File: src/rtl/seven_seg_compare_scan_pkg.sv
// Shared segment encodings for the compare/scan display: active-low,
// bit7..bit1 = a..g, bit0 = dp (1 = dark).
package seven_seg_compare_scan_pkg;

    localparam logic [7:0] SEG_BLANK = 8'hFF;
    localparam logic [7:0] SEG_U     = 8'b1000_0011;
    localparam logic [7:0] SEG_L     = 8'b1110_0011;

    localparam logic [7:0] SEG_HEX_0 = 8'h03;
    localparam logic [7:0] SEG_HEX_1 = 8'h9F;
    localparam logic [7:0] SEG_HEX_2 = 8'h25;
    localparam logic [7:0] SEG_HEX_3 = 8'h0D;
    localparam logic [7:0] SEG_HEX_4 = 8'h99;
    localparam logic [7:0] SEG_HEX_5 = 8'h49;
    localparam logic [7:0] SEG_HEX_6 = 8'h41;
    localparam logic [7:0] SEG_HEX_7 = 8'h1F;
    localparam logic [7:0] SEG_HEX_8 = 8'h01;
    localparam logic [7:0] SEG_HEX_9 = 8'h09;
    localparam logic [7:0] SEG_HEX_A = 8'h11;
    localparam logic [7:0] SEG_HEX_B = 8'hC1;
    localparam logic [7:0] SEG_HEX_C = 8'h63;
    localparam logic [7:0] SEG_HEX_D = 8'h85;
    localparam logic [7:0] SEG_HEX_E = 8'h61;
    localparam logic [7:0] SEG_HEX_F = 8'h71;

    typedef enum logic {
        MODE_STATUS = 1'b0,
        MODE_HEX    = 1'b1
    } disp_mode_e;

    // Replace the dp bit of a glyph; dp is lit (driven 0) when dp_on = 1.
    function automatic logic [7:0] seg_with_dp(input logic [7:0] glyph, input logic dp_on);
        return {glyph[7:1], ~dp_on};
    endfunction

endpackage

File: src/rtl/seven_seg_compare_scan_hex.sv
// Combinational hex nibble to active-low seven-segment glyph (dp dark).
module hex_to_seg
    import seven_seg_compare_scan_pkg::*;
(
    input  logic [3:0] hex,
    output logic [7:0] seg
);

    always_comb begin
        seg = SEG_BLANK;
        case (hex)
            4'h0: seg = SEG_HEX_0;
            4'h1: seg = SEG_HEX_1;
            4'h2: seg = SEG_HEX_2;
            4'h3: seg = SEG_HEX_3;
            4'h4: seg = SEG_HEX_4;
            4'h5: seg = SEG_HEX_5;
            4'h6: seg = SEG_HEX_6;
            4'h7: seg = SEG_HEX_7;
            4'h8: seg = SEG_HEX_8;
            4'h9: seg = SEG_HEX_9;
            4'hA: seg = SEG_HEX_A;
            4'hB: seg = SEG_HEX_B;
            4'hC: seg = SEG_HEX_C;
            4'hD: seg = SEG_HEX_D;
            4'hE: seg = SEG_HEX_E;
            4'hF: seg = SEG_HEX_F;
        endcase
    end

endmodule

File: src/rtl/seven_seg_compare_scan.sv
// Compares two packed-nibble values digit by digit and scans the per-digit
// result (U/L status or hex with mismatch dp) onto a multiplexed display.
module seven_seg_compare_scan
    import seven_seg_compare_scan_pkg::*;
#(
    parameter int unsigned DIGITS      = 8,
    parameter int unsigned REFRESH_DIV = 100000
)
(
    input  logic                  clk,
    input  logic                  rst_n,
    input  logic [4*DIGITS-1:0]   value_a,
    input  logic [4*DIGITS-1:0]   value_b,
    input  logic                  cmp_valid,
    input  logic                  mode,
    input  logic                  sticky_en,
    input  logic                  clear_sticky,
    output logic [7:0]            seg_out,
    output logic [DIGITS-1:0]     an_out,
    output logic                  match_all,
    output logic                  mismatch_seen
);

    localparam int unsigned CNT_W = $clog2(REFRESH_DIV);
    localparam int unsigned IDX_W = (DIGITS > 1) ? $clog2(DIGITS) : 1;

    logic [4*DIGITS-1:0] a_q;
    logic [4*DIGITS-1:0] b_q;
    logic                samp_valid;

    logic [DIGITS-1:0]   eq_now;
    logic [DIGITS-1:0]   eq_flags;
    logic [DIGITS-1:0]   sticky_flags;
    logic [4*DIGITS-1:0] disp_a;
    logic                valid_seen;

    logic [CNT_W-1:0]    refresh_cnt;
    logic [IDX_W-1:0]    digit_idx;

    logic [3:0]          cur_nib;
    logic                cur_eq;
    logic                cur_sticky;
    logic                cur_mismatch;
    logic [DIGITS-1:0]   an_next;
    logic [7:0]          hex_glyph;
    logic [7:0]          seg_next;

    // Stage 1: capture the operand pair.
    always_ff @(posedge clk) begin
        if (!rst_n) begin
            a_q        <= '0;
            b_q        <= '0;
            samp_valid <= 1'b0;
        end else begin
            samp_valid <= cmp_valid;
            if (cmp_valid) begin
                a_q <= value_a;
                b_q <= value_b;
            end
        end
    end

    always_comb begin
        eq_now = '0;
        for (int unsigned k = 0; k < DIGITS; k++) begin
            eq_now[k] = (a_q[4*k +: 4] == b_q[4*k +: 4]);
        end
    end

    // Stage 2: equal flags, summary and sticky history. A fresh mismatch
    // overrides a coincident clear for the same digit.
    always_ff @(posedge clk) begin
        if (!rst_n) begin
            eq_flags     <= '1;
            sticky_flags <= '0;
            disp_a       <= '0;
            valid_seen   <= 1'b0;
            match_all    <= 1'b0;
        end else begin
            sticky_flags <= (sticky_flags & ~{DIGITS{clear_sticky}})
                          | (samp_valid ? ~eq_now : '0);
            if (samp_valid) begin
                eq_flags   <= eq_now;
                disp_a     <= a_q;
                valid_seen <= 1'b1;
                match_all  <= &eq_now;
            end
        end
    end

    assign mismatch_seen = |sticky_flags;

    always_ff @(posedge clk) begin
        if (!rst_n) begin
            refresh_cnt <= '0;
            digit_idx   <= '0;
        end else if (refresh_cnt == CNT_W'(REFRESH_DIV - 1)) begin
            refresh_cnt <= '0;
            digit_idx   <= (digit_idx == IDX_W'(DIGITS - 1)) ? '0 : digit_idx + IDX_W'(1);
        end else begin
            refresh_cnt <= refresh_cnt + CNT_W'(1);
        end
    end

    always_comb begin
        cur_nib    = '0;
        cur_eq     = 1'b1;
        cur_sticky = 1'b0;
        an_next    = '1;
        for (int unsigned k = 0; k < DIGITS; k++) begin
            if (digit_idx == IDX_W'(k)) begin
                cur_nib    = disp_a[4*k +: 4];
                cur_eq     = eq_flags[k];
                cur_sticky = sticky_flags[k];
                an_next[k] = 1'b0;
            end
        end
    end

    hex_to_seg u_hex_to_seg (
        .hex (cur_nib),
        .seg (hex_glyph)
    );

    always_comb begin
        cur_mismatch = ~cur_eq | (sticky_en & cur_sticky);
        if (!valid_seen) begin
            seg_next = SEG_BLANK;
        end else if (disp_mode_e'(mode) == MODE_STATUS) begin
            seg_next = cur_mismatch ? SEG_L : SEG_U;
        end else begin
            seg_next = seg_with_dp(hex_glyph, cur_mismatch);
        end
    end

    always_ff @(posedge clk) begin
        if (!rst_n) begin
            seg_out <= SEG_BLANK;
            an_out  <= '1;
        end else begin
            seg_out <= seg_next;
            an_out  <= an_next;
        end
    end

endmodule

File: config.mk
export PLATFORM = asap7
export DESIGN_NAME = seven_seg_compare_scan
export DESIGN_NICKNAME = d
export VERILOG_FILES = /design/src/rtl/seven_seg_compare_scan_pkg.sv /design/src/rtl/seven_seg_compare_scan_hex.sv /design/src/rtl/seven_seg_compare_scan.sv
export SDC_FILE = /design/constraint.sdc
export NUM_CORES = 1
export LEC_CHECK = 0
export BUFFER_PORTS_ARGS = -buffer_cell BUFx2_ASAP7_75t_R
export CAP_MARGIN = 20
export CELL_PAD_IN_SITES_DETAIL_PLACEMENT = 0
export CELL_PAD_IN_SITES_GLOBAL_PLACEMENT = 1
export CORE_MARGIN = 1
export CORE_UTILIZATION = 30
export CORNER = WC
export CTS_BUF_LIST = BUFx4_ASAP7_75t_R BUFx8_ASAP7_75t_R
export DETAILED_ROUTE_END_ITERATION = 7
export PLACE_DENSITY = 0.62
export RECOVER_POWER = 25
export SLEW_MARGIN = 30
export SYNTH_ARGS = -nofsm -noshare
export SYNTH_HDL_FRONTEND = slang
export SYNTH_SLANG_ARGS = --single-unit
File: constraint.sdc
# times in ps, capacitances in fF
create_clock -name clk -period 1318 [get_ports clk]
set_clock_uncertainty 15 [all_clocks]
set_input_delay 65.9 -clock clk [delete_from_list [all_inputs] [get_ports clk]]
set_output_delay 65.9 -clock clk [all_outputs]
set_load 3 [all_outputs]
==> results_dict.tcl, run 1 <==
set metrics [dict create \
    cp.arrival_ps 775 \
    rows 69 \
    p_total_uw 238 \
    comb_power_share_pct 15.1 \
    post_cts_resized 0 \
    drtIter0Drc 204 \
    p_clk_share_pct 34.7 \
    synth_cells 823 \
    vias_per_cell 6.30 \
    maxSlewHeadroom_pct -0.378 \
    worst_pin_slew_ps 321 \
    die-area_um2 432 \
    nNetsFinal 979 \
    globalplace.congestion 0.547 \
    hold_buffers 67 \
    grt_pass1_vias 6064 \
    drv_cap 0 \
    yosys-top-cells-area "DFFHQNx1 (42%), OA211x2 (11%), NAND2x1 (11%), BUFx2 (10%), XNOR2x2 (5.4%)" \
    critPathKind "register to register" \
    peakVddDrop_uv 745 \
    layout_common_cells "BUFx2 (210), DFFHQNx1 (150), NAND2x1 (132)" \
    cp-end-kind "register" \
    worst-path-buf-inv 2 \
    post-route-util_pct 34.3 \
    violations "max-slew violations" \
    crit_chain "BUFx2, INVx1, AND2x2, AO22x1, AOI211x1, AND2x2, XNOR2x2, AO221x1" \
    start_util_pct 30.4 \
    crit_family "compound AO/OA/AOI/OAI gates" \
    insertion_delay_ps 118 \
    placed_area_um2 107 \
    layout_commonest_cell "BUFx2" \
    grt_overflow 0 \
    drc 0 \
    worstHoldPathType "input pin to register" \
    dp_hpwl_um 1440 \
    drive_gt1_share_pct 47.5 \
    groute.usage.overall_pct 5.65 \
    tns_ps 0 \
    grt_pass1_wl_um 3100 \
    p_int_uw 176 \
    first_pass_iters 4 \
    rsz0062_at_grt "false" \
    sw_frac_of_total_pct 25.4 \
    p_switching_uw 60.5 \
    clockBufferDepth 2 \
    wire_per_inst_um 1.89 \
    dieHeight_um 20.8 \
    clock_sinks 151 \
    routed_wl_um 2000 \
    diodes 0 \
    seq_power_share_pct 50.2 \
    finalInstanceArea_um2 120 \
    cp_common_cell "AND2x2" \
    postRouteAntennaNets 0 \
    slew_violations 27 \
    clock.fmax_ghz 1.47 \
    setup_viol 0 \
    ys_seq_area_share_pct 41.5 \
    cp_slowest_stage_delay_ps 135 \
    period_needed_ps 680 \
    core_um2 349 \
    synth_top_area_cell "DFFHQNx1" \
    ioPinCount 88 \
    vias 6680 \
    cp-start-kind "register" \
    finalHoldViolCount 0 \
    synth_warnings 1 \
    syn_nets 893 \
    cts_inserted_buffers 17 \
    synth_area_um2 106 \
    p_per_area_mw_per_mm2 1990 \
    io_buffers 87 \
    slowest_stage "DFFHQNx1" \
    min_period_over_period_pct 51.6 \
    cts_tree "done" \
    p_leak_uw 1.37 \
    crit_fanout 16 \
    cts.clk_slew.worst_paths_ps 27 \
    cts_root_buf "BUFx4" \
    htreeDepth 4 \
    grt_start_max_net_pins 85 \
    synth-seq-cells 151 \
    area_growth_pct 13.1 \
    die_w_um 20.8 \
    synth_cell_types 31 \
    status "finished with violations" \
    synth.avg_cell_area_um2 0.129 \
    cp.required_ps 1413 \
    synth.top_cell.area_share_pct 41.5 \
    cts_setup_buffers 0 \
]
[power groups by stage]
stage                     combinational (µW)  clock [µW]  sequential [µW]
final                                   36.1        82.6              119
after global routing                    38.1        87.5              120
after CTS                               34.2        84.1              120
after detailed placement                31.5           0              123
after global placement                  31.2           0              123
after floorplan                         31.0           0              122
[flip-flops by register name, indices dropped and copies added, names as in the netlist]
| signal | flops |
|---|---|
| a_q | 32 |
| an_out | 8 |
| b_q | 32 |
| digit_idx | 3 |
| disp_a | 32 |
| eq_flags | 8 |
| match_all | 1 |
| refresh_cnt | 17 |
| samp_valid | 1 |
| seg_out | 8 |
| sticky_flags | 8 |
| valid_seen | 1 |
[worst paths after layout]
kind	startpoint	end	slack [ps]	depth (start not counted)
worst min register to register	eq_flags[3]$_SDFFE_PN1P_	eq_flags[3]$_SDFFE_PN1P_	82	2
worst max register to register	digit_idx[2]$_SDFFE_PN0P_	seg_out[6]$_SDFF_PN1_	638	8
worst min-delay path	clear_sticky	sticky_flags[7]$_SDFF_PN0_	6	3
worst max-delay path	digit_idx[2]$_SDFFE_PN0P_	seg_out[6]$_SDFF_PN1_	638	8
[stage by stage]
step / hold slack, ps / setup slack, ps / cells
2_1_floorplan: 61.9 / 748 / 823
3_3_place_gp: 81.0 / 658 / 908
3_5_place_dp: 81.0 / 647 / 910
4_1_cts: 1.79 / 639 / 1009
5_1_grt: 0.154 / 607 / 1060
6_report: 6.48 / 638 / 1060
[cell type report]
cell class / instances / area [µm²]
inverter: 67 / 2.99
multi-input combinational: 459 / 48.4
sequential: 151 / 44.1
tap: 138 / 4.02
clock buffer: 21 / 3.38
fill: 1630 / 229
clock inverter: 11 / 0.919
timing repair buffer: 213 / 16.1
[layer usage]
| layer | vias up | share of wire, % | global-route usage [%] | wire length (µm) |
|---|---|---|---|---|
| M5 | 0 | 2.0 | 1.47 | 41 |
| M7 | - | 0 | 0 | 0 |
| M6 | 0 | 0 | 0 | 0 |
| M2 | 3570 | 48 | 14.2 | 953 |
| M1 | 2844 | - | - | - |
| M3 | 217 | 45 | 10.0 | 892 |
| M4 | 49 | 5.7 | 2.01 | 115 |
[tightest hold or removal path: stages]
cell	delay (ps)
BUFx2	37
NOR2x1	19
OA21x2	36
[cell families (layout without fill, tap and decap cells)]
group,Yosys count,count (layout),share of synthesized area (%)
AND/OR/NAND/NOR,248,248,21.0
flip-flops,151,151,41.5
AO/OA/AOI/OAI,170,170,18.5
buffers and inverters,213,312,12.8
adder cells (fa/ha/maj),1,1,0.124
XOR/XNOR,40,40,6.07
[Yosys cell counts (all sizes together)]
library cell,count
OA211,102
AO33,2
NOR2,24
AO21,20
INV,67
NOR3,2
OA33,2
OA21,18
OAI22,2
OR2,7
AO32,4
AND2,18
AO221,5
DFFHQN,151
MAJ,1
XNOR2,37
NAND2,132
AO211,1
OR3,14
AND5,1
AND4,16
AO22,2
XOR2,3
BUF,146
OAI21,7
AND3,26
OR4,5
AOI211,2
AOI21,3
OR5,3
Note: power is estimated with default switching activity, not from simulation.
==> run 2: changes to the inputs <==
--- a/config.mk
+++ b/config.mk
@@ -14,7 +14,7 @@
 export CORNER = WC
 export CTS_BUF_LIST = BUFx4_ASAP7_75t_R BUFx8_ASAP7_75t_R
 export DETAILED_ROUTE_END_ITERATION = 7
-export PLACE_DENSITY = 0.62
+export PLACE_DENSITY = 0.64
 export RECOVER_POWER = 25
 export SLEW_MARGIN = 30
 export SYNTH_ARGS = -nofsm -noshare
==> constraint.sdc (replaced) <==
# times in ps, capacitances in fF
create_clock -name clk -period 550 [get_ports clk]
set_clock_uncertainty 15 [all_clocks]
set_input_delay 27.5 -clock clk [delete_from_list [all_inputs] [get_ports clk]]
set_output_delay 27.5 -clock clk [all_outputs]
set_load 3 [all_outputs]
==> run 2 against run 1 <==
Compared with the run above: the flow still finishes with violations (max-slew violations); first-iteration DRC count rose by 3.4%; sequential cell count did not move; core utilization rose by 2.0 points; cell area rose by 5.9%; power rose by 140%; via count rose by 6.6%; critical path depth fell by 1; register-to-register slack got worse by 620 ps.
==> results_dict.tcl, run 2 (synthesized netlist as in run 1, its figures left out) <==
set metrics [dict create \
    violations "max-slew violations" \
    clock.fmax_ghz 1.89 \
    cts_root_buf "BUFx4" \
    worst-path-buf-inv 1 \
    dp_hpwl_um 1440 \
    crit_start "digit_idx[2]$_SDFFE_PN0P_" \
    crit_chain "INVx2, AND2x2, AO33x2, OR3x1, OR4x1, OAI21x1, AO21x1" \
    slowest_stage "DFFHQNx1" \
    nNetsFinal 1077 \
    rsz0062_at_grt "false" \
    start_util_pct 30.4 \
    cp-start-kind "register" \
    worstHoldStart "cmp_valid" \
    vias 7118 \
    diodes 0 \
    grt_pass1_wl_um 3260 \
    cp_slowest_stage_delay_ps 123 \
    worst_pin_slew_ps 381 \
    cts_inserted_buffers 17 \
    cp.required_ps 630 \
    ff2ff_path_depth 7 \
    dieHeight_um 20.8 \
    ioPinCount 88 \
    p_total_uw 576 \
    crit_fanout 9 \
    period_needed_ps 529 \
    grt_overflow 0 \
    io_buffers 87 \
    grt_start_max_net_pins 97 \
    dr_wl_m4_um 117 \
    clock_sinks 151 \
    critPathKind "register to register" \
    drt-m2-wl_um 947 \
    seq_area_um2 44.1 \
    r2r-end "seg_out[5]$_SDFF_PN1_" \
    layout_commonest_cell "BUFx2" \
    core_um2 349 \
    cts.clk_slew.worst_paths_ps 27 \
    p_leak_uw 1.50 \
    peakVddDrop_uv 1470 \
    insertion_delay_ps 118 \
    wire_per_inst_um 1.76 \
    drc 0 \
    maxSlewHeadroom_pct -19.0 \
    tns_ps 0 \
    drive_gt1_share_pct 52.8 \
    r2r_start "digit_idx[2]$_SDFFE_PN0P_" \
    setup_viol 0 \
    cp-end-kind "register" \
    die-area_um2 432 \
    min_to "samp_valid$_SDFF_PN0_" \
    cp.arrival_ps 609 \
    fillCellCount 1742 \
    cts_tree "done" \
    postRouteAntennaNets 0 \
    m3WireLength_um 935 \
    crit_family "simple AND/OR/NAND/NOR gates" \
    area_growth_pct 19.7 \
    htreeDepth 4 \
    routed_wl_um 2040 \
    slew_violations 61 \
    rows 69 \
    grt_pass1_vias 6767 \
    multiInputGateArea_um2 48.6 \
    clockBufferDepth 2 \
    layout_common_cells "BUFx2 (306), DFFHQNx1 (150), NAND2x1 (131)" \
    largest_registers "a_q (32), b_q (32), disp_a (32)" \
    status "finished with violations" \
    finalHoldViolCount 0 \
    worstHoldPathType "input pin to register" \
    min_period_over_period_pct 96.2 \
    whs_path_depth 5 \
    r2r_slack_ps 21 \
    drtIter0Drc 211 \
    drv_cap 0 \
    first_pass_iters 4 \
    vias_per_cell 6.15 \
    die_w_um 20.8 \
    groute.usage.overall_pct 5.85 \
    globalplace.congestion 0.536 \
    p_per_area_mw_per_mm2 4540 \
]
## run 2: cell types whose count changed in the layout (fill, tap and decap cells not counted), sizes merged
| cell | delta |
|---|---|
| INV | +1 |
| BUF | +97 |
## run 2: area by class of cell
cell class                      count  share of cell area [%]
Multi-Input combinational cell    459                    38.3
Clock buffer                       20                    2.64
Inverter                           67                    2.34
Timing Repair Buffer              311                    18.1
Sequential cell                   151                    34.7
Tap cell                          138                    3.17
Clock inverter                     12                   0.736
## run 2: per-layer routing
metal  track usage, %  up-vias  share of wire (%)
M1                  -     3039                  -
M2               14.1     3790                 46
M3               11.1      243                 46
M4               1.99       46                5.7
M5               1.38        0                2.1
M6                  0        0                  0
M7                  0        -                  0
## run 2: worst max path at each step
stage / end / cells past startpoint
global route: a_q[1]$_SDFFE_PN0P_ / 7
global placement: seg_out[6]$_SDFF_PN1_ / 7
detailed placement: seg_out[6]$_SDFF_PN1_ / 7
CTS: seg_out[4]$_SDFF_PN1_ / 7
floorplan: refresh_cnt[16]$_SDFF_PP0_ / 7
finish: seg_out[5]$_SDFF_PN1_ / 7
## run 2: worst min-delay path: stages
cell    delay (ps)
BUFx2           23
BUFx2           29
BUFx2           28
AND2x2          29
BUFx2           28
## run 2: stage by stage
step	cell area, µm²	cells	util, %	hold WS (ps)	worst slack (ps)
after detailed placement	107	919	30.8	60.9	3.86
after global placement	107	919	30.8	61.1	7.82
final	127	1158	36.3	10.9	20.9
after floorplan	106	823	-	23.5	-10.5
after global routing	127	1158	36.3	2.66	3.44
after CTS	126	1144	36.0	-58.3	10.8
## run 2: power by group
part	leakage, µW	switching (µW)	internal (µW)
Clock	0.0769	96.4	98.9
Combinational	0.987	36.5	59.0
Sequential	0.432	12.0	272
Total	1.50	145	430
## run 2: what timing repair did
item | CTS | global route
setup buffers | 1 | 0
hold endpoints to repair | 85 | 21
setup endpoints to repair | 1 | 2
gates resized for setup | 0 | 3
hold buffers | 192 | 12
==> run 3: changes to the inputs <==
==> constraint.sdc (replaced) <==
# times in ps, capacitances in fF
create_clock -name clk -period 550 [get_ports clk]
set_clock_uncertainty 15 [all_clocks]
set_input_delay 55 -clock clk [delete_from_list [all_inputs] [get_ports clk]]
set_output_delay 55 -clock clk [all_outputs]
set_load 3 [all_outputs]
==> run 3 against run 2 <==
Compared with the run above: the flow now finishes without violations; non-clock buffer count shrank 68; largest power group unchanged; via count shrank 4.1%; routed wire length shrank 2.0%; die area is the same; sequential cell count is the same; cell area shrank 2.9%; clock-buffer cell count shrank 1; first-iteration DRC count grew 0.47%; sequential power is essentially flat; combinational power shrank 8.6%; clock power grew 6%.
==> results_dict.tcl, run 3 (synthesized netlist as in run 1, its figures left out) <==
set metrics [dict create \
    crit_family "simple AND/OR/NAND/NOR gates" \
    dp.cells 920 \
    slew_violations 0 \
    dieHeight_um 20.8 \
    whs_ps 11.2 \
    worst_pin_slew_ps 176 \
    status "finished clean" \
    groute.usage.overall_pct 5.74 \
    slowest_stage "DFFHQNx1" \
    layout_common_cells "BUFx2 (238), DFFHQNx1 (150), NAND2x1 (132)" \
    maxSlewHeadroom_pct 45.1 \
    worst-path-buf-inv 1 \
    drive_gt1_share_pct 49.4 \
    crit_chain "BUFx2, NAND2x1, OAI22x1, AO32x1, OR3x1, OR4x1, OAI21x1, AO21x1" \
    clock_sinks 151 \
    r2r_start "digit_idx[1]$_SDFFE_PN0P_" \
    min_to "samp_valid$_SDFF_PN0_" \
    rsz0062_at_grt "false" \
    fin_ws_ps 19.5 \
    period_needed_ps 530 \
    whs_path_depth 4 \
    postRouteAntennaNets 0 \
    p_leak_uw 1.41 \
    globalplace.congestion 0.541 \
    r2r_slack_ps 20 \
    rows 69 \
    tns_ps 0 \
    dp_hpwl_um 1440 \
    io_buffers 87 \
    place_ws_ps 2.43 \
    finalHoldViolCount 0 \
    cts_root_buf "BUFx4" \
    first_pass_iters 4 \
    critPathKind "register to register" \
    grt_pass1_vias 6565 \
    grt_start_max_net_pins 96 \
    peakVddDrop_uv 1400 \
    crit_start "digit_idx[1]$_SDFFE_PN0P_" \
    ff2ff_path_depth 8 \
    ioPinCount 88 \
    cts_inserted_buffers 17 \
    clock.fmax_ghz 1.89 \
    worstHoldStart "cmp_valid" \
    drv_cap 0 \
    area_growth_pct 16.2 \
    core_um2 349 \
    vias 6827 \
    layout_commonest_cell "BUFx2" \
    htreeDepth 4 \
    cp.required_ps 629 \
    cp_slowest_stage_delay_ps 88 \
    cp.arrival_ps 610 \
    min_period_over_period_pct 96.4 \
    routed_wl_um 2000 \
    start_util_pct 30.4 \
    drc 0 \
    clockBufferDepth 2 \
    grt_pass1_wl_um 3210 \
    die_w_um 20.8 \
    die-area_um2 432 \
    vias_per_cell 6.26 \
    p_per_area_mw_per_mm2 4700 \
    drtIter0Drc 212 \
    cts_tree "done" \
    fin_cells 1090 \
    crit_fanout 16 \
    worstHoldPathType "input pin to register" \
    nNetsFinal 1009 \
    largest_registers "a_q (32), b_q (32), disp_a (32)" \
    cp-start-kind "register" \
    grt_overflow 0 \
    diodes 0 \
    cts.clk_slew.worst_paths_ps 31 \
    r2r-end "seg_out[5]$_SDFF_PN1_" \
    setup_viol 0 \
    crit_cells 8 \
    wire_per_inst_um 1.84 \
    insertion_delay_ps 119 \
    cp-end-kind "register" \
]
-- run 3: worst max-delay path by stage --
stage / to
floorplan: refresh_cnt[16]$_SDFF_PP0_
detailed placement: seg_out[6]$_SDFF_PN1_
global placement: seg_out[6]$_SDFF_PN1_
finish: seg_out[5]$_SDFF_PN1_
global route: seg_out[5]$_SDFF_PN1_
CTS: seg_out[4]$_SDFF_PN1_
-- run 3: area by class of cell --
type | count | area, µm²
well taps | 138 | 4.02
clock buffers | 19 | 3.18
fillers | 1704 | 226
flip-flops and latches | 151 | 44.1
multi-input cells | 459 | 48.5
inverters | 67 | 3.00
clock inverters | 13 | 2.38
repair buffers | 243 | 18.0
-- run 3: power by group --
part           switching [µW]  internal [µW]  total, µW
logic                    34.6           52.7       88.2
clock network             108           99.3        207
registers                12.0            272        284
-- run 3: what timing repair did --
action / in CTS / in global routing
setup endpoints to repair: 1 / 2
resized for setup: 0 / 2
gates cloned: 0 / 0
hold endpoints to repair: 80 / 4
setup buffers: 2 / 0
hold buffers: 132 / 2
-- run 3: worst register-to-register path, stage by stage, from the launching register on --
cell and delay (ps):
DFFHQNx1 88, BUFx2 68, NAND2x1 55, OAI22x1 28
AO32x1 64, OR3x1 76, OR4x1 69, OAI21x1 15
AO21x1 32
-- run 3: routing by layer --
metal | GRT usage, % | part of all wire, % | wire [µm] | vias to the layer above
M1 | - | - | - | 2902
M2 | 14.0 | 47 | 948 | 3656
M3 | 10.4 | 44 | 883 | 220
M4 | 1.85 | 5.6 | 112 | 49
M5 | 1.79 | 2.9 | 59 | 0
M6 | 0 | 0 | 0 | 0
M7 | 0 | 0 | 0 | -
-- run 3: metrics by stage --
step | total power, µW | util [%] | instance area, µm²
floorplan | 364 | - | 106
global placement | 369 | 30.8 | 107
detailed placement | 369 | 30.8 | 107
CTS | 583 | 35.2 | 123
global route | 597 | 35.3 | 123
finish | 579 | 35.3 | 123
